This run uses the IHP SG13G2 PDK with a modified .lib file. The gates' delay, capacitance and power values were changed, so the results differ from those of the original IHP SG13G2. The other PDK files (.lef, .gds, wire RC) are unchanged.

==> src/rtl/prop_sequencer.sv <==
// prop_sequencer
//   Sequences forward strobes over a stack of layers, optionally followed by
//   backward strobes in reverse order. It drives the shared oscillator line
//   and counts completed passes.
//
// Ports
//   clk_in, rst_in      : rising-edge clock, synchronous active-high reset
//   start_in, train_in  : request a pass; train_in=1 adds the backward sweep
//   abort_in            : drop the current pass and return to idle
//   ready_out/busy_out  : idle / not idle
//   fd_prop_out         : one-hot forward strobe per layer (or zero)
//   bk_prop_out         : one-hot backward strobe per layer (or zero)
//   oscillator_out      : toggles once per completed pass
//   phase_out           : 0 idle, 1 forward, 2 backward, 3 done
//   done_out            : one-cycle pulse when a pass completes
//   sample_count_out    : completed-pass counter (wraps)
module prop_sequencer #(
    parameter int NUM_LAYERS    = 4,
    parameter int SETTLE_CYCLES = 0,
    parameter int COUNT_W       = 16
) (
    input  logic                  clk_in,
    input  logic                  rst_in,
    input  logic                  start_in,
    input  logic                  train_in,
    input  logic                  abort_in,
    output logic                  ready_out,
    output logic                  busy_out,
    output logic [NUM_LAYERS-1:0] fd_prop_out,
    output logic [NUM_LAYERS-1:0] bk_prop_out,
    output logic                  oscillator_out,
    output logic [1:0]            phase_out,
    output logic                  done_out,
    output logic [COUNT_W-1:0]    sample_count_out
);

    localparam int LW = (NUM_LAYERS > 1) ? $clog2(NUM_LAYERS) : 1;
    localparam int SW = (SETTLE_CYCLES > 1) ? $clog2(SETTLE_CYCLES) : 1;
    localparam logic [LW-1:0] LAST_LAYER  = LW'(NUM_LAYERS - 1);
    localparam logic [SW-1:0] SETTLE_LAST = SW'((SETTLE_CYCLES > 0) ? SETTLE_CYCLES - 1 : 0);

    typedef enum logic [2:0] {
        S_IDLE,
        S_FWD,
        S_FWD_WAIT,
        S_BWD,
        S_BWD_WAIT,
        S_DONE
    } state_t;

    state_t              r_state;
    logic   [LW-1:0]     r_layer;
    logic   [SW-1:0]     r_settle;
    logic                r_train;
    logic                r_osc;
    logic   [COUNT_W-1:0] r_count;

    state_t              w_state_nxt;
    logic   [LW-1:0]     w_layer_nxt;
    logic   [SW-1:0]     w_settle_nxt;
    logic                w_train_nxt;
    logic                w_fwd_adv;
    logic                w_bwd_adv;
    logic [NUM_LAYERS-1:0] w_onehot;

    always_ff @(posedge clk_in) begin
        if (rst_in) begin
            r_state  <= S_IDLE;
            r_layer  <= '0;
            r_settle <= '0;
            r_train  <= 1'b0;
            r_osc    <= 1'b0;
            r_count  <= '0;
        end else begin
            r_state  <= w_state_nxt;
            r_layer  <= w_layer_nxt;
            r_settle <= w_settle_nxt;
            r_train  <= w_train_nxt;
            // The DONE cycle has already been presented, so it is counted
            // even if abort arrives in that same cycle.
            if (r_state == S_DONE) begin
                r_count <= r_count + COUNT_W'(1);
                r_osc   <= ~r_osc;
            end
        end
    end

    always_comb begin
        w_state_nxt  = r_state;
        w_layer_nxt  = r_layer;
        w_settle_nxt = r_settle;
        w_train_nxt  = r_train;
        w_fwd_adv    = 1'b0;
        w_bwd_adv    = 1'b0;

        case (r_state)
            S_IDLE: begin
                if (start_in && !abort_in) begin
                    w_train_nxt  = train_in;
                    w_layer_nxt  = '0;
                    w_settle_nxt = '0;
                    w_state_nxt  = S_FWD;
                end
            end
            S_FWD: begin
                if (SETTLE_CYCLES > 0) begin
                    w_settle_nxt = '0;
                    w_state_nxt  = S_FWD_WAIT;
                end else begin
                    w_fwd_adv = 1'b1;
                end
            end
            S_FWD_WAIT: begin
                if (r_settle == SETTLE_LAST) w_fwd_adv = 1'b1;
                else w_settle_nxt = r_settle + SW'(1);
            end
            S_BWD: begin
                if (SETTLE_CYCLES > 0) begin
                    w_settle_nxt = '0;
                    w_state_nxt  = S_BWD_WAIT;
                end else begin
                    w_bwd_adv = 1'b1;
                end
            end
            S_BWD_WAIT: begin
                if (r_settle == SETTLE_LAST) w_bwd_adv = 1'b1;
                else w_settle_nxt = r_settle + SW'(1);
            end
            S_DONE: begin
                w_state_nxt = S_IDLE;
            end
            default: begin
                w_state_nxt = S_IDLE;
            end
        endcase

        // Layer stepping is shared by the strobe state (no settle) and the
        // last settle cycle, so it is resolved once here.
        if (w_fwd_adv) begin
            if (r_layer != LAST_LAYER) begin
                w_layer_nxt = r_layer + LW'(1);
                w_state_nxt = S_FWD;
            end else if (r_train) begin
                w_layer_nxt = LAST_LAYER;
                w_state_nxt = S_BWD;
            end else begin
                w_state_nxt = S_DONE;
            end
        end

        if (w_bwd_adv) begin
            if (r_layer != '0) begin
                w_layer_nxt = r_layer - LW'(1);
                w_state_nxt = S_BWD;
            end else begin
                w_state_nxt = S_DONE;
            end
        end

        if (abort_in && (r_state != S_IDLE)) begin
            w_state_nxt = S_IDLE;
            w_layer_nxt = '0;
        end
    end

    always_comb begin
        w_onehot         = NUM_LAYERS'(1) << r_layer;
        ready_out        = (r_state == S_IDLE);
        busy_out         = (r_state != S_IDLE);
        done_out         = (r_state == S_DONE);
        fd_prop_out      = (r_state == S_FWD) ? w_onehot : '0;
        bk_prop_out      = (r_state == S_BWD) ? w_onehot : '0;
        oscillator_out   = r_osc;
        sample_count_out = r_count;
        case (r_state)
            S_FWD, S_FWD_WAIT: phase_out = 2'd1;
            S_BWD, S_BWD_WAIT: phase_out = 2'd2;
            S_DONE:            phase_out = 2'd3;
            default:           phase_out = 2'd0;
        endcase
    end

endmodule

==> config.mk <==
export PLATFORM = ihp-sg13g2
export DESIGN_NAME = prop_sequencer
export DESIGN_NICKNAME = d
export VERILOG_FILES = /design/src/rtl/prop_sequencer.sv
export SDC_FILE = /design/constraint.sdc
export NUM_CORES = 1
export LEC_CHECK = 0
export BUFFER_PORTS_ARGS = -buffer_cell sg13g2_buf_2
export CAP_MARGIN = 0
export CORE_ASPECT_RATIO = 0.5
export CORE_MARGIN = 20
export CORE_UTILIZATION = 30
export DETAILED_ROUTE_END_ITERATION = 8
export GPL_TIMING_DRIVEN = 0
export LIB_FILES = /design/modified/sg13g2_stdcell_typ_1p20V_25C.lib
export PLACE_DENSITY = 0.49
export SLEW_MARGIN = 10
export SYNTH_ARGS = -nofsm -noshare
export SYNTH_HDL_FRONTEND = slang
export SYNTH_SLANG_ARGS = --single-unit
==> constraint.sdc <==
create_clock -name clk_in -period 0.88 [get_ports clk_in]
set_input_delay 0.088 -clock clk_in [delete_from_list [all_inputs] [get_ports clk_in]]
set_output_delay 0.088 -clock clk_in [all_outputs]
set_load 0.01 [all_outputs]
==> ihp-sg13g2_excerpts/config.mk <==
# Excerpt of ihp-sg13g2/config.mk
# A value set with ?= is a default, which the design's own settings replace.
export DONT_USE_CELLS += \
sg13g2_lgcp_1 \
sg13g2_sighold \
sg13g2_slgcp_1 \
sg13g2_dfrbp_2
export CORE_MARGIN ?= 17.5
export PLACE_DENSITY ?= 0.65
export MIN_ROUTING_LAYER    ?= Metal2
export MAX_ROUTING_LAYER    ?= Metal5
==> ihp-sg13g2_excerpts/tech.lef <==
# Excerpt of ihp-sg13g2/lef/sg13g2_tech.lef
LAYER Metal1
  TYPE ROUTING ;
  DIRECTION HORIZONTAL ;
  PITCH 0.42 ;
  WIDTH 0.16 ;
END Metal1
LAYER Metal2
  TYPE ROUTING ;
  DIRECTION VERTICAL ;
  PITCH 0.48 ;
  WIDTH 0.20 ;
END Metal2
LAYER Metal3
  TYPE ROUTING ;
  DIRECTION HORIZONTAL ;
  PITCH 0.42 ;
  WIDTH 0.20 ;
END Metal3
LAYER Metal4
  TYPE ROUTING ;
  DIRECTION VERTICAL ;
  PITCH 0.48 ;
  WIDTH 0.20 ;
END Metal4
LAYER Metal5
  TYPE ROUTING ;
  DIRECTION HORIZONTAL ;
  PITCH 0.42 ;
  WIDTH 0.20 ;
END Metal5
# Excerpt of ihp-sg13g2/lef/sg13g2_stdcell.lef
SITE CoreSite
  CLASS CORE ;
  SIZE 0.48 BY 3.78 ;
END CoreSite
==> ihp-sg13g2_excerpts/setRC.tcl <==
# Excerpt of ihp-sg13g2/setRC.tcl
# Resistance in kohm and capacitance in pF, per um of wire. Final timing uses extracted values instead.
set_layer_rc -layer Metal2 -resistance 2.53519E-03 -capacitance 1.69121E-04
set_layer_rc -layer Metal3 -resistance 1.54329E-03 -capacitance 1.82832E-04
set_layer_rc -layer Metal4 -resistance 6.31424E-04 -capacitance 1.66454E-04
set_layer_rc -layer Metal5 -resistance 6.84051E-04 -capacitance 8.57431E-05
set_wire_rc -signal -resistance 2.07259E-03 -capacitance 1.73072E-04
set_wire_rc -clock -resistance 2.48603E-03 -capacitance 1.44812E-04
==> ihp-sg13g2_excerpts/modified/cells.lib <==
/* modified .lib (not the original values) */
/* Excerpt of the modified library that the flow read. It holds, for a selection of cell families,
   the type with the most total area after synthesis. Some cells of the worst setup path after
   layout are included. Some of that path's arcs have their delay table, with only the index points
   near the path's slews and loads. Further tables are examples, with their first few index points
   only. Other cells, attributes and tables are omitted. */
/* /design/modified/sg13g2_stdcell_typ_1p20V_25C.lib (modified) */
library (sg13g2_stdcell_typ_1p20V_25C) {
  delay_model : table_lookup;
  capacitive_load_unit (1,pf);
  leakage_power_unit : "1pW";
  time_unit : "1ns";
  voltage_unit : "1V";
  nom_voltage : 1.2;
  power_lut_template (POWER_7x7ds1) {
    variable_1 : input_transition_time;
    variable_2 : total_output_net_capacitance;
  }
  lu_table_template (TIMING_DELAY_7x7ds1) {
    variable_1 : input_net_transition;
    variable_2 : total_output_net_capacitance;
  }
  power_lut_template (passive_POWER_7x1ds1) {
    variable_1 : input_transition_time;
  }
  cell (sg13g2_a21oi_1) {
    area : 9.072;
    cell_leakage_power : 76.6996;
    pin (Y) {
      direction : "output";
      function : "!((A1*A2)+B1)";
      timing () {
        related_pin : "A2";
        timing_sense : negative_unate;
        timing_type : combinational;
        cell_rise (TIMING_DELAY_7x7ds1) {
          index_1 ("0.0186, 0.0966, 0.174");
          index_2 ("0.001, 0.0234");
          values ( \
            "0.0445059, 0.151025", \
            "0.0673308, 0.177906", \
            "0.0811102, 0.200456" \
          );
        }
      }
    }
    pin (A1) {
      direction : "input";
      capacitance : 0.00268239;
    }
    pin (A2) {
      direction : "input";
      capacitance : 0.00271405;
    }
    pin (B1) {
      direction : "input";
      capacitance : 0.00256168;
    }
  }
  cell (sg13g2_and4_1) {
    area : 14.5152;
    cell_leakage_power : 136.718;
    pin (X) {
      direction : "output";
      function : "(A*B*C*D)";
      timing () {
        related_pin : "A";
        timing_sense : positive_unate;
        timing_type : combinational;
        cell_rise (TIMING_DELAY_7x7ds1) {
          index_1 ("0.0186, 0.0966");
          index_2 ("0.001, 0.0234");
          values ( \
            "0.0864751, 0.149454", \
            "0.109334, 0.172834" \
          );
        }
      }
    }
    pin (A) {
      direction : "input";
      capacitance : 0.00260675;
    }
    pin (B) {
      direction : "input";
      capacitance : 0.00274537;
    }
    pin (C) {
      direction : "input";
      capacitance : 0.00274031;
    }
    pin (D) {
      direction : "input";
      capacitance : 0.00274907;
    }
  }
  cell (sg13g2_buf_1) {
    area : 7.2576;
    pin (X) {
      direction : "output";
      function : "A";
      timing () {
        related_pin : "A";
        timing_sense : positive_unate;
        timing_type : combinational;
        cell_fall (TIMING_DELAY_7x7ds1) {
          index_1 ("0.0186, 0.0966");
          index_2 ("0.001, 0.0234");
          values ( \
            "0.0400507, 0.0819972", \
            "0.0649658, 0.108023" \
          );
        }
      }
    }
    pin (A) {
      direction : "input";
      capacitance : 0.00224076;
    }
  }
  cell (sg13g2_buf_8) {
    area : 23.5872;
    cell_leakage_power : 422.541;
    pin (X) {
      direction : "output";
      function : "A";
      timing () {
        related_pin : "A";
        timing_sense : positive_unate;
        timing_type : combinational;
        cell_fall (TIMING_DELAY_7x7ds1) {
          index_1 ("0.0186, 0.0966, 0.174");
          index_2 ("0.001, 0.1872");
          values ( \
            "0.047911, 0.0977238", \
            "0.0761505, 0.126883", \
            "0.0949521, 0.147329" \
          );
        }
      }
    }
    pin (A) {
      direction : "input";
      capacitance : 0.00848012;
    }
  }
  cell (sg13g2_dfrbpq_1) {
    area : 48.9888;
    cell_leakage_power : 403.308;
    pin (Q) {
      direction : "output";
      function : "IQ";
      timing () {
        related_pin : "CLK";
        timing_sense : non_unate;
        timing_type : rising_edge;
        cell_rise (TIMING_DELAY_7x7ds1) {
          index_1 ("0.0186, 0.0966");
          index_2 ("0.001, 0.0234, 0.039");
          values ( \
            "0.137555, 0.194969, 0.233087", \
            "0.170617, 0.228538, 0.266758" \
          );
        }
      }
    }
    pin (CLK) {
      direction : "input";
      capacitance : 0.00235423;
      internal_power () {
        rise_power (passive_POWER_7x1ds1) {
          index_1 ("0.0186, 0.0966");
          values ( \
            "0.00740136, 0.00714254" \
          );
        }
      }
    }
    pin (D) {
      direction : "input";
      capacitance : 0.00120668;
    }
    pin (RESET_B) {
      direction : "input";
      capacitance : 0.00432366;
    }
    ff (IQ,IQN) {
      clear : "RESET_B'";
      clocked_on : "CLK";
      next_state : "D";
    }
  }
  cell (sg13g2_inv_1) {
    area : 5.4432;
    cell_leakage_power : 47.2524;
    pin (Y) {
      direction : "output";
      function : "!(A)";
      timing () {
        related_pin : "A";
        timing_sense : negative_unate;
        timing_type : combinational;
        cell_rise (TIMING_DELAY_7x7ds1) {
          index_1 ("0.0186, 0.0966, 0.174");
          index_2 ("0.001, 0.0234, 0.039");
          values ( \
            "0.0183026, 0.0755582, 0.114042", \
            "0.0354517, 0.113367, 0.153384", \
            "0.0440188, 0.143317, 0.188001" \
          );
        }
      }
    }
    pin (A) {
      direction : "input";
      capacitance : 0.00295347;
    }
  }
  cell (sg13g2_mux2_1) {
    area : 18.144;
    cell_leakage_power : 179.827;
    pin (X) {
      direction : "output";
      function : "(!S*A0)+(S*A1)";
      timing () {
        related_pin : "A0";
        timing_sense : positive_unate;
        timing_type : combinational;
        cell_rise (TIMING_DELAY_7x7ds1) {
          index_1 ("0.0186, 0.0966");
          index_2 ("0.001, 0.0234, 0.039");
          values ( \
            "0.100314, 0.189982, 0.246345", \
            "0.145406, 0.235497, 0.291982" \
          );
        }
      }
    }
    pin (A0) {
      direction : "input";
      capacitance : 0.00286397;
    }
    pin (A1) {
      direction : "input";
      capacitance : 0.00297115;
    }
    pin (S) {
      direction : "input";
      capacitance : 0.00520182;
    }
  }
  cell (sg13g2_nand2_1) {
    area : 7.2576;
    cell_leakage_power : 74.746;
    pin (Y) {
      direction : "output";
      function : "!(A*B)";
    }
    pin (A) {
      direction : "input";
      capacitance : 0.00279935;
    }
    pin (B) {
      direction : "input";
      capacitance : 0.00288878;
    }
  }
  cell (sg13g2_nand3b_1) {
    area : 12.7008;
    pin (Y) {
      direction : "output";
      function : "!(!A_N*B*C)";
      timing () {
        related_pin : "C";
        timing_sense : negative_unate;
        timing_type : combinational;
        cell_fall (TIMING_DELAY_7x7ds1) {
          index_1 ("0.0186, 0.0966");
          index_2 ("0.001, 0.0234, 0.039");
          values ( \
            "0.0632464, 0.206127, 0.304002", \
            "0.0894828, 0.238299, 0.336699" \
          );
        }
      }
    }
    pin (A_N) {
      direction : "input";
      capacitance : 0.00215588;
    }
    pin (B) {
      direction : "input";
      capacitance : 0.0028839;
    }
    pin (C) {
      direction : "input";
      capacitance : 0.00290014;
    }
  }
  cell (sg13g2_nor2_1) {
    area : 7.2576;
    cell_leakage_power : 48.0956;
    pin (Y) {
      direction : "output";
      function : "!(A+B)";
      timing () {
        related_pin : "A";
        timing_sense : negative_unate;
        timing_type : combinational;
        cell_rise (TIMING_DELAY_7x7ds1) {
          index_1 ("0.0186, 0.0966");
          index_2 ("0.001, 0.0234, 0.039");
          values ( \
            "0.0440453, 0.181563, 0.275831", \
            "0.0688911, 0.214242, 0.308827" \
          );
        }
      }
      internal_power () {
        related_pin : "B";
        rise_power (POWER_7x7ds1) {
          index_1 ("0.0186, 0.0966");
          index_2 ("0.001, 0.0234, 0.039");
          values ( \
            "0.00148145, 0.00175854, 0.0017602", \
            "0.00142613, 0.00159055, 0.00161411" \
          );
        }
      }
    }
    pin (A) {
      direction : "input";
      capacitance : 0.00294946;
    }
    pin (B) {
      direction : "input";
      capacitance : 0.00283149;
    }
  }
  cell (sg13g2_o21ai_1) {
    area : 9.072;
    cell_leakage_power : 65.8528;
    pin (Y) {
      direction : "output";
      function : "!((A1+A2)*B1)";
      timing () {
        related_pin : "A1";
        timing_sense : negative_unate;
        timing_type : combinational;
        cell_rise (TIMING_DELAY_7x7ds1) {
          index_1 ("0.0186, 0.0966");
          index_2 ("0.001, 0.0234, 0.039");
          values ( \
            "0.0648363, 0.216918, 0.321054", \
            "0.0924879, 0.248351, 0.352762" \
          );
        }
      }
      internal_power () {
        related_pin : "B1";
        rise_power (POWER_7x7ds1) {
          index_1 ("0.0186, 0.0966");
          index_2 ("0.001, 0.0234");
          values ( \
            "0.00184697, 0.00240706", \
            "0.00167971, 0.00214965" \
          );
        }
      }
    }
    pin (A1) {
      direction : "input";
      capacitance : 0.00330412;
    }
    pin (A2) {
      direction : "input";
      capacitance : 0.00327379;
    }
    pin (B1) {
      direction : "input";
      capacitance : 0.00314544;
    }
  }
  cell (sg13g2_or3_1) {
    area : 12.7008;
    cell_leakage_power : 121.923;
    pin (X) {
      direction : "output";
      function : "(A+B+C)";
      timing () {
        related_pin : "C";
        timing_sense : positive_unate;
        timing_type : combinational;
        cell_fall (TIMING_DELAY_7x7ds1) {
          index_1 ("0.0186, 0.0966, 0.174");
          index_2 ("0.001, 0.0234");
          values ( \
            "0.0934912, 0.155509", \
            "0.117283, 0.179841", \
            "0.136423, 0.200066" \
          );
        }
      }
    }
    pin (A) {
      direction : "input";
      capacitance : 0.00228292;
    }
    pin (B) {
      direction : "input";
      capacitance : 0.00222431;
    }
    pin (C) {
      direction : "input";
      capacitance : 0.00211471;
    }
  }
  cell (sg13g2_or4_1) {
    area : 14.5152;
    pin (X) {
      direction : "output";
      function : "(A+B+C+D)";
      timing () {
        related_pin : "D";
        timing_sense : positive_unate;
        timing_type : combinational;
        cell_fall (TIMING_DELAY_7x7ds1) {
          index_1 ("0.0186, 0.0966");
          index_2 ("0.001, 0.0234");
          values ( \
            "0.116795, 0.188774", \
            "0.138258, 0.210531" \
          );
        }
      }
    }
    pin (A) {
      direction : "input";
      capacitance : 0.00227731;
    }
    pin (B) {
      direction : "input";
      capacitance : 0.00219749;
    }
    pin (C) {
      direction : "input";
      capacitance : 0.00216866;
    }
    pin (D) {
      direction : "input";
      capacitance : 0.00209642;
    }
  }
  cell (sg13g2_tiehi) {
    area : 7.2576;
    cell_leakage_power : 55.1628;
    pin (L_HI) {
      direction : "output";
      function : "1";
    }
  }
  cell (sg13g2_xor2_1) {
    area : 14.5152;
    cell_leakage_power : 146.005;
    pin (X) {
      direction : "output";
      function : "(A^B)";
      timing () {
        related_pin : "A";
        timing_sense : non_unate;
        timing_type : combinational;
        cell_rise (TIMING_DELAY_7x7ds1) {
          index_1 ("0.0186, 0.0966");
          index_2 ("0.001, 0.0234, 0.039");
          values ( \
            "0.0505045, 0.163974, 0.241688", \
            "0.0751121, 0.19244, 0.270407" \
          );
        }
      }
    }
    pin (A) {
      direction : "input";
      capacitance : 0.00476857;
    }
    pin (B) {
      direction : "input";
      capacitance : 0.00426256;
    }
  }
}
The following results are with the modified .lib, not the original.
After elaboration in Yosys (flattened, before gate mapping)
Index checks and enable logic that the tools add are counted.
{"block": "totals", "regBits": 24, "input_bits": 5, "out_inout_bits": 30}
{"block": "classes", "n_eq_ne": 9, "shifts": 1, "reduce_logical": 15, "bitwise_logic": 1, "addsub": 4, "mux": 23}
{"cell": "$mux W3", "n": 6}
{"cell": "$add A16 B1 Y16 const B", "n": 1}
{"cell": "$mux W2", "n": 7}
{"cell": "$mux W4", "n": 2}
{"cell": "$reduce_or A2 Y1", "n": 4}
{"cell": "$eq A3 B2 Y1 const B", "n": 2}
{"cell": "$eq A3 B3 Y1 const B", "n": 2}
{"cell": "$pmux W1 S2", "n": 3}
{"cell": "$pmux W2 S3", "n": 1}
{"cell": "$pmux W3 S2", "n": 1}
{"cell": "$reduce_and A2 Y1", "n": 3}
{"cell": "$ne A4 B1 Y1 const B", "n": 1}
{"cell": "$reduce_bool A2 Y1", "n": 2}
{"cell": "$reduce_or A4 Y1", "n": 1}
{"cell": "$shl A1 B2 Y4 const A", "n": 1}
{"cell": "$eq A3 B1 Y1 const B", "n": 1}
{"cell": "$logic_not A3 Y1", "n": 1}
{"cell": "$mux W1", "n": 3}
{"cell": "$ne A3 B1 Y1 const B", "n": 1}
{"cell": "$reduce_bool A3 Y1", "n": 1}
{"cell": "$add A2 B1 Y2 const B", "n": 1}
{"cell": "$logic_and A1 B1 Y1", "n": 2}
{"cell": "$ne A2 B1 Y1 const B", "n": 1}
{"cell": "$ne A2 B2 Y1 const B", "n": 1}
{"cell": "other kinds (4)", "n": 4}

Logic depth before layout (Yosys ltp)
{"block": "depth", "ltp_word": 9, "depth_mapped": 7}

Least setup slack after synthesis
Ideal clock, no wire load.
{"block": "synth_path", "path_kind": "register -> register", "startpoint": "register r_count[8] (netlist: sample_count_out[8])", "endpoint": "register r_count[15] (netlist: sample_count_out[15])", "required_time_ns": 0.770, "stages_incl_launch_ff": 5, "arrival_time_ns": 0.866, "setup_slack_ns": -0.096, "path_buffers": 0, "cell_sequence": "dfrbpq_1 and4_1 nand4_1 nor3_2 mux2_1"}
{"block": "synth_between", "elab_chain_cells": 1}
{"element": "from (decl)", "line_no": "56", "text": "logic [COUNT_W-1:0] r_count;"}
{"element": "from (signal assigned)", "line_no": "82", "text": "r_count <= r_count + COUNT_W'(1);"}
{"element": "$add A16 B1 Y16", "line_no": "82"}
No other way between the ends.
A chain may end at the register's enable or synchronous reset.

Final worst setup path
{"block": "layout_path", "startpoint": "register r_state[2]", "endpoint": "register r_count[10] (netlist: sample_count_out[10])"}
{"block": "layout_between", "elab_chain_cells": 1}
{"element": "from (decl)", "line_no": "51", "text": "state_t r_state;"}
{"element": "from (signal assigned)", "line_no": "75", "text": "r_state <= w_state_nxt;"}
{"element": "$eq A3 B3 Y1", "line_no": "81", "text": "if (r_state == S_DONE) begin"}
No other way between the ends.

The excerpt's cells in the synthesized netlist
{"cell_type": "dfrbpq_1", "n": 23, "total_area_um2": 1126.7}
{"cell_type": "o21ai_1", "n": 19, "total_area_um2": 172.4}
{"cell_type": "nor2_1", "n": 21, "total_area_um2": 152.4}
{"cell_type": "a21oi_1", "n": 14, "total_area_um2": 127.0}
{"cell_type": "or3_1", "n": 8, "total_area_um2": 101.6}
{"cell_type": "nand2_1", "n": 10, "total_area_um2": 72.6}
{"cell_type": "xor2_1", "n": 5, "total_area_um2": 72.6}
{"cell_type": "inv_1", "n": 11, "total_area_um2": 59.9}
{"cell_type": "buf_8", "n": 2, "total_area_um2": 47.2}
{"cell_type": "buf_1", "n": 6, "total_area_um2": 43.5}
{"cell_type": "mux2_1", "n": 2, "total_area_um2": 36.3}
{"cell_type": "and4_1", "n": 2, "total_area_um2": 29.0}
{"cell_type": "nand3b_1", "n": 2, "total_area_um2": 25.4}
{"cell_type": "or4_1", "n": 1, "total_area_um2": 14.5}
{"cell_type": "tiehi", "n": 1, "total_area_um2": 7.3}
{"cell_type": "types not in the excerpt (14)", "n": 43, "total_area_um2": 449.9}
{"cell_type": "all cells", "n": 170, "total_area_um2": 2538.3}

Slew, load and delay along the final worst setup path
Loads are pin plus wire capacitance. Wire resistance can move a delay away from a plain table lookup.
{"block": "layout_path_start", "path_kind": "register -> register", "launch_clk_at_ns": 0.1369}
{"cell_type": "dfrbpq_1", "arc": "CLK to Q", "edge_in_out": "rise to rise", "input_wire_delay_ns": 0.0000, "input_slew_ns": 0.0302, "output_load_pF": 0.0089, "cell_delay_ns": 0.1627, "t_out_ns": 0.2996}
{"cell_type": "buf_8", "arc": "A to X", "edge_in_out": "rise to rise", "input_wire_delay_ns": 0.0000, "input_slew_ns": 0.0403, "output_load_pF": 0.0188, "cell_delay_ns": 0.0557, "t_out_ns": 0.3554}
{"cell_type": "nand3b_1", "arc": "C to Y", "edge_in_out": "rise to fall", "input_wire_delay_ns": 0.0003, "input_slew_ns": 0.0179, "output_load_pF": 0.0042, "cell_delay_ns": 0.0834, "t_out_ns": 0.4390}
{"cell_type": "buf_4", "arc": "A to X", "edge_in_out": "fall to fall", "input_wire_delay_ns": 0.0000, "input_slew_ns": 0.0658, "output_load_pF": 0.0104, "cell_delay_ns": 0.0696, "t_out_ns": 0.5087}
{"cell_type": "buf_1", "arc": "A to X", "edge_in_out": "fall to fall", "input_wire_delay_ns": 0.0001, "input_slew_ns": 0.0186, "output_load_pF": 0.0048, "cell_delay_ns": 0.0472, "t_out_ns": 0.5560}
{"cell_type": "or4_1", "arc": "D to X", "edge_in_out": "fall to fall", "input_wire_delay_ns": 0.0000, "input_slew_ns": 0.0187, "output_load_pF": 0.0163, "cell_delay_ns": 0.1657, "t_out_ns": 0.7218}
{"cell_type": "buf_4", "arc": "A to X", "edge_in_out": "fall to fall", "input_wire_delay_ns": 0.0004, "input_slew_ns": 0.0712, "output_load_pF": 0.0183, "cell_delay_ns": 0.0758, "t_out_ns": 0.7979}
{"cell_type": "buf_8", "arc": "A to X", "edge_in_out": "fall to fall", "input_wire_delay_ns": 0.0001, "input_slew_ns": 0.0226, "output_load_pF": 0.0341, "cell_delay_ns": 0.0582, "t_out_ns": 0.8562}
{"cell_type": "or3_1", "arc": "C to X", "edge_in_out": "fall to fall", "input_wire_delay_ns": 0.0002, "input_slew_ns": 0.0209, "output_load_pF": 0.0038, "cell_delay_ns": 0.1019, "t_out_ns": 0.9583}
{"cell_type": "a21oi_1", "arc": "A2 to Y", "edge_in_out": "fall to rise", "input_wire_delay_ns": 0.0000, "input_slew_ns": 0.0300, "output_load_pF": 0.0025, "cell_delay_ns": 0.0549, "t_out_ns": 1.0132}
{"block": "layout_capture", "arrival_time_ns": 1.0132, "required_time_ns": 0.9139, "setup_slack_ns": -0.0993}

The following results are with the modified .lib, not the original.
==> run summary <==
In the final routing, the length of wire on Metal2 measures 3.08 mm. The number of hold-slack violations in the final timing report is 0. The first-pass GRT wire length is 9.25 mm. The period utilization is 111%. The largest net degree at the start of global routing is 9. The share of layout cells above drive strength 1 is 31.2%. The quantity of hold-fixing buffers added after cts came out at 0.

The number of antenna violations at the first check in global routing came to 0. The total power divided by cell area came out at 427 nW/µm². The remaining antenna violation count after routing came out at 0.

The count of antenna diodes in the layout came out at 0. The number of sinks on the clock net came out at 23. The number of vias per cell came out at 5.01. The pin slew with the least headroom to its limit came out at 204 ps. The total routed wirelength came out at 5.58 mm. The sequential cell area fraction in the yosys report is 44.4%. The fraction of Metal3 tracks used by global routing is 7.27%. The number of maximum-capacitance violations came out at 0. The type of element launching the critical path is a flip-flop. For this design, the slowest cell found on the critical path is sg13g2_or4_1. Of the post-synthesis cell area, the dominant cell type holds 44.4%. The row count is 16.

The number of remaining DRC errors came out at 0. The mean instance size in the synthesized netlist came out at 14.9 µm². For this run the aggregate overflow at the end of global routing stands at 0.

The signal on the critical path passes through buf_8 -> nand3b_1 -> buf_4 -> buf_1 -> or4_1 -> buf_4 -> buf_8 -> or3_1 -> a21oi_1. Once the floorplan was initialized, standard cells occupied 32.4% of the core. Across the VDD grid, the largest voltage drop is 3.28 mV. The sum of internal, switching and leakage power is 0.00154 W.

The CTS tree is built. The post-synth design cell area came out at 2540 µm². The number of violations reported at the end of detailed-routing iteration 0 is 66. The worst setup path is of the reg -> reg kind. The delay of the slowest cell on the worst path is 170 ps. The number of vias after detailed routing is 1382. The well tap count came out at 0. Ranked by total cell area, the synthesized netlist is headed by sg13g2_dfrbpq_1 44%, sg13g2_o21ai_1 6.8%, sg13g2_nor2_1 6.0%. After floorplanning, the core was sized to cover 7840 µm². The most common cell in the synthesized netlist is sg13g2_dfrbpq_1.

The number of distinct library cell variants in the gate-level netlist after synthesis came out at 29. The die outline height came out at 105 µm. The checks that failed: setup timing. The final setup slack of the worst path came out at -99.3 ps. The maximum level of the CTS H-tree is 2.

The all-layer global routing usage is 4.49%. The number of register bits inferred by synthesis came out at 23. The layer flagged by global routing as most heavily used is Metal2. The synthesized instance count is 170.

The final layout contains 280 nets. The type of destination of the critical path is a flip-flop. The fmax is 1.02 GHz. The Metal3 layer wire length in the routed design came out at 2.45 mm.

The cell accounting for the most synthesized area is sg13g2_dfrbpq_1. The leakage power figure came out at 249 nW. In the synthesized netlist the dominant register cell turns out to be sg13g2_dfrbpq_1. The top-level I/O count is 35. The Metal2 demand-to-capacity share in global routing came out at 11.2%. OpenSTA, run right after detailed placement, puts the worst setup slack at -301 ps.

The die area came out at 17900 µm². Setup repair after global routing could not meet its margin everywhere. The max-fanout violation count was 0. The number of CTS-inserted buffers is 5. The first detailed-routing pass took 4 iterations. Setup violations remaining at the end of the flow were counted as 10. The post-DP HPWL is 4.05 mm. The routed length per placed instance came out at 20.2 µm. The root cell of the clock tree is sg13g2_buf_4.

The endpoint arrival time on the critical path is 1010 ps. For this run, the number of Yosys warnings is 1. After clock tree synthesis, the clock-pin slew on the worst setup and hold paths is 30 ps.

The floorplan step set the die width to 170 µm. Routability-driven placement finished with a final weighted congestion of 0.489. Data on the critical path is required at its endpoint by 910 ps. In this run the tightest slew margin relative to its limit is 91.9%. The final critical path time including I/O delays and setup is 979 ps. Global routing consumed, on the Metal4 layer, 0% of the routing resources.

The amount of wire on Metal4 after detailed routing is 50 µm. Counting instances in the post-synthesis netlist gives the leading cell types as 23 x sg13g2_dfrbpq_1, 21 x sg13g2_nor2_1, 19 x sg13g2_o21ai_1. The maximum fanout count along the critical path came out at 8.

The clock tree skew after final layout is 3.20 ps. For the worst-skew pair, the clock arrives at the later sink with an insertion delay of 140 ps. The number of global-route vias before repair came out at 1491. The area overhead of the layout relative to synthesis is 42.5%. Cells fill 46.1% of the core in the end. The maximum number of buffers from clock root to sink came out at 2. The number of pins exceeding their max-slew limit in the final report came out at 0.

During placement, the flow inserted port buffers numbering 34. The flow ran to the end, but the final reports show violations. The worst hold path belongs to the class in -> reg.
## stage by stage
stage	instance area (µm²)	std cells	hold slack (ps)	TNS, ps
floorplan	2710	192	181	-160
global placement	3010	226	244	-1370
detailed placement	3070	234	240	-3470
CTS	3440	264	86.4	-1030
global route	3620	276	89.3	-1960
finish	3620	276	90.5	-695
## timing repair
item / CTS / global route
endpoints found under the setup margin: 32 / 34
setup buffers: 23 / 17
cloned: 0 / 0
resized for setup: 24 / 23
pin swaps: 17 / 13
## path summary, 6_finish.rpt
path / slack (ps) / depth (start not counted) / startpoint / endpoint
max reg2reg: -100 / 9 / r_state[2]$_SDFFE_PP0P_ / sample_count_out[10]$_SDFFE_PP0P_
max: -100 / 9 / r_state[2]$_SDFFE_PP0P_ / sample_count_out[10]$_SDFFE_PP0P_
min: 90 / 3 / train_in / r_train$_SDFFE_PP0P_
min reg2reg: 290 / 2 / oscillator_out$_SDFFE_PP0P_ / oscillator_out$_SDFFE_PP0P_
## cell families after synthesis
logic type	synth area share (%)
multiplexers	1.43
AO/OA/AOI/OAI	13.2
flip-flops	44.4
XOR/XNOR	4.57
buffers and inverters	7.43
other	0.286
AND/OR/NAND/NOR	28.7
## registers in the layout, indices dropped and copies added (netlist names)
register,count
r_layer,2
sample_count_out,16
r_state,3
oscillator_out,1
r_train,1
## metal layers
metal | share of wire (%) | up-vias
Metal5 | 0 | -
Metal2 | 55 | 589
Metal3 | 44 | 10
Metal4 | 0.90 | 0
Metal1 | - | 783
## cell type report
type / instances / area, µm²
sequential: 23 / 1140
clock buffer: 8 / 96.2
tie: 23 / 167
inverter: 11 / 61.7
multi-input combinational: 124 / 1280
fill: 515 / 4220
timing repair buffer: 78 / 751
buffer: 9 / 112
## worst max-delay path: cells and delay by family (launching register included)
kind | cells | cell delay [ps]
compound gates | 1 | 50
buf+inv | 5 | 320
flops | 1 | 160
simple gates | 3 | 350
## report_power, final
| part | switching (W) | internal (W) | total [W] |
|---|---|---|---|
| Sequential | 0.00000284 | 0.000955 | 0.000957 |
| Clock | 0.000221 | 0.000272 | 0.000493 |
| Combinational | 0.0000584 | 0.0000352 | 0.0000937 |
## cells in the final DEF, fill, tap and decap left out, types with 2 or more instances in the layout
master / instances
sg13g2_nand3b_1: 2
sg13g2_nor2_1: 15
sg13g2_xor2_1: 5
sg13g2_nand2b_1: 6
sg13g2_tiehi: 23
sg13g2_mux2_1: 2
sg13g2_nand2_1: 8
sg13g2_buf_4: 10
sg13g2_nand2_2: 2
sg13g2_a22oi_1: 2
sg13g2_dfrbpq_1: 13
sg13g2_nand4_1: 4
sg13g2_and2_1: 3
sg13g2_o21ai_1: 19
sg13g2_nor2_2: 6
sg13g2_buf_2: 43
sg13g2_nor2b_1: 5
sg13g2_nand3_1: 6
sg13g2_a21oi_1: 14
sg13g2_xnor2_1: 3
sg13g2_nor3_2: 5
sg13g2_or3_1: 8
sg13g2_buf_8: 5
sg13g2_inv_1: 10
sg13g2_nor3_1: 2
sg13g2_dfrbpq_2: 10
sg13g2_buf_1: 36
(Power assumes the default switching activity.)
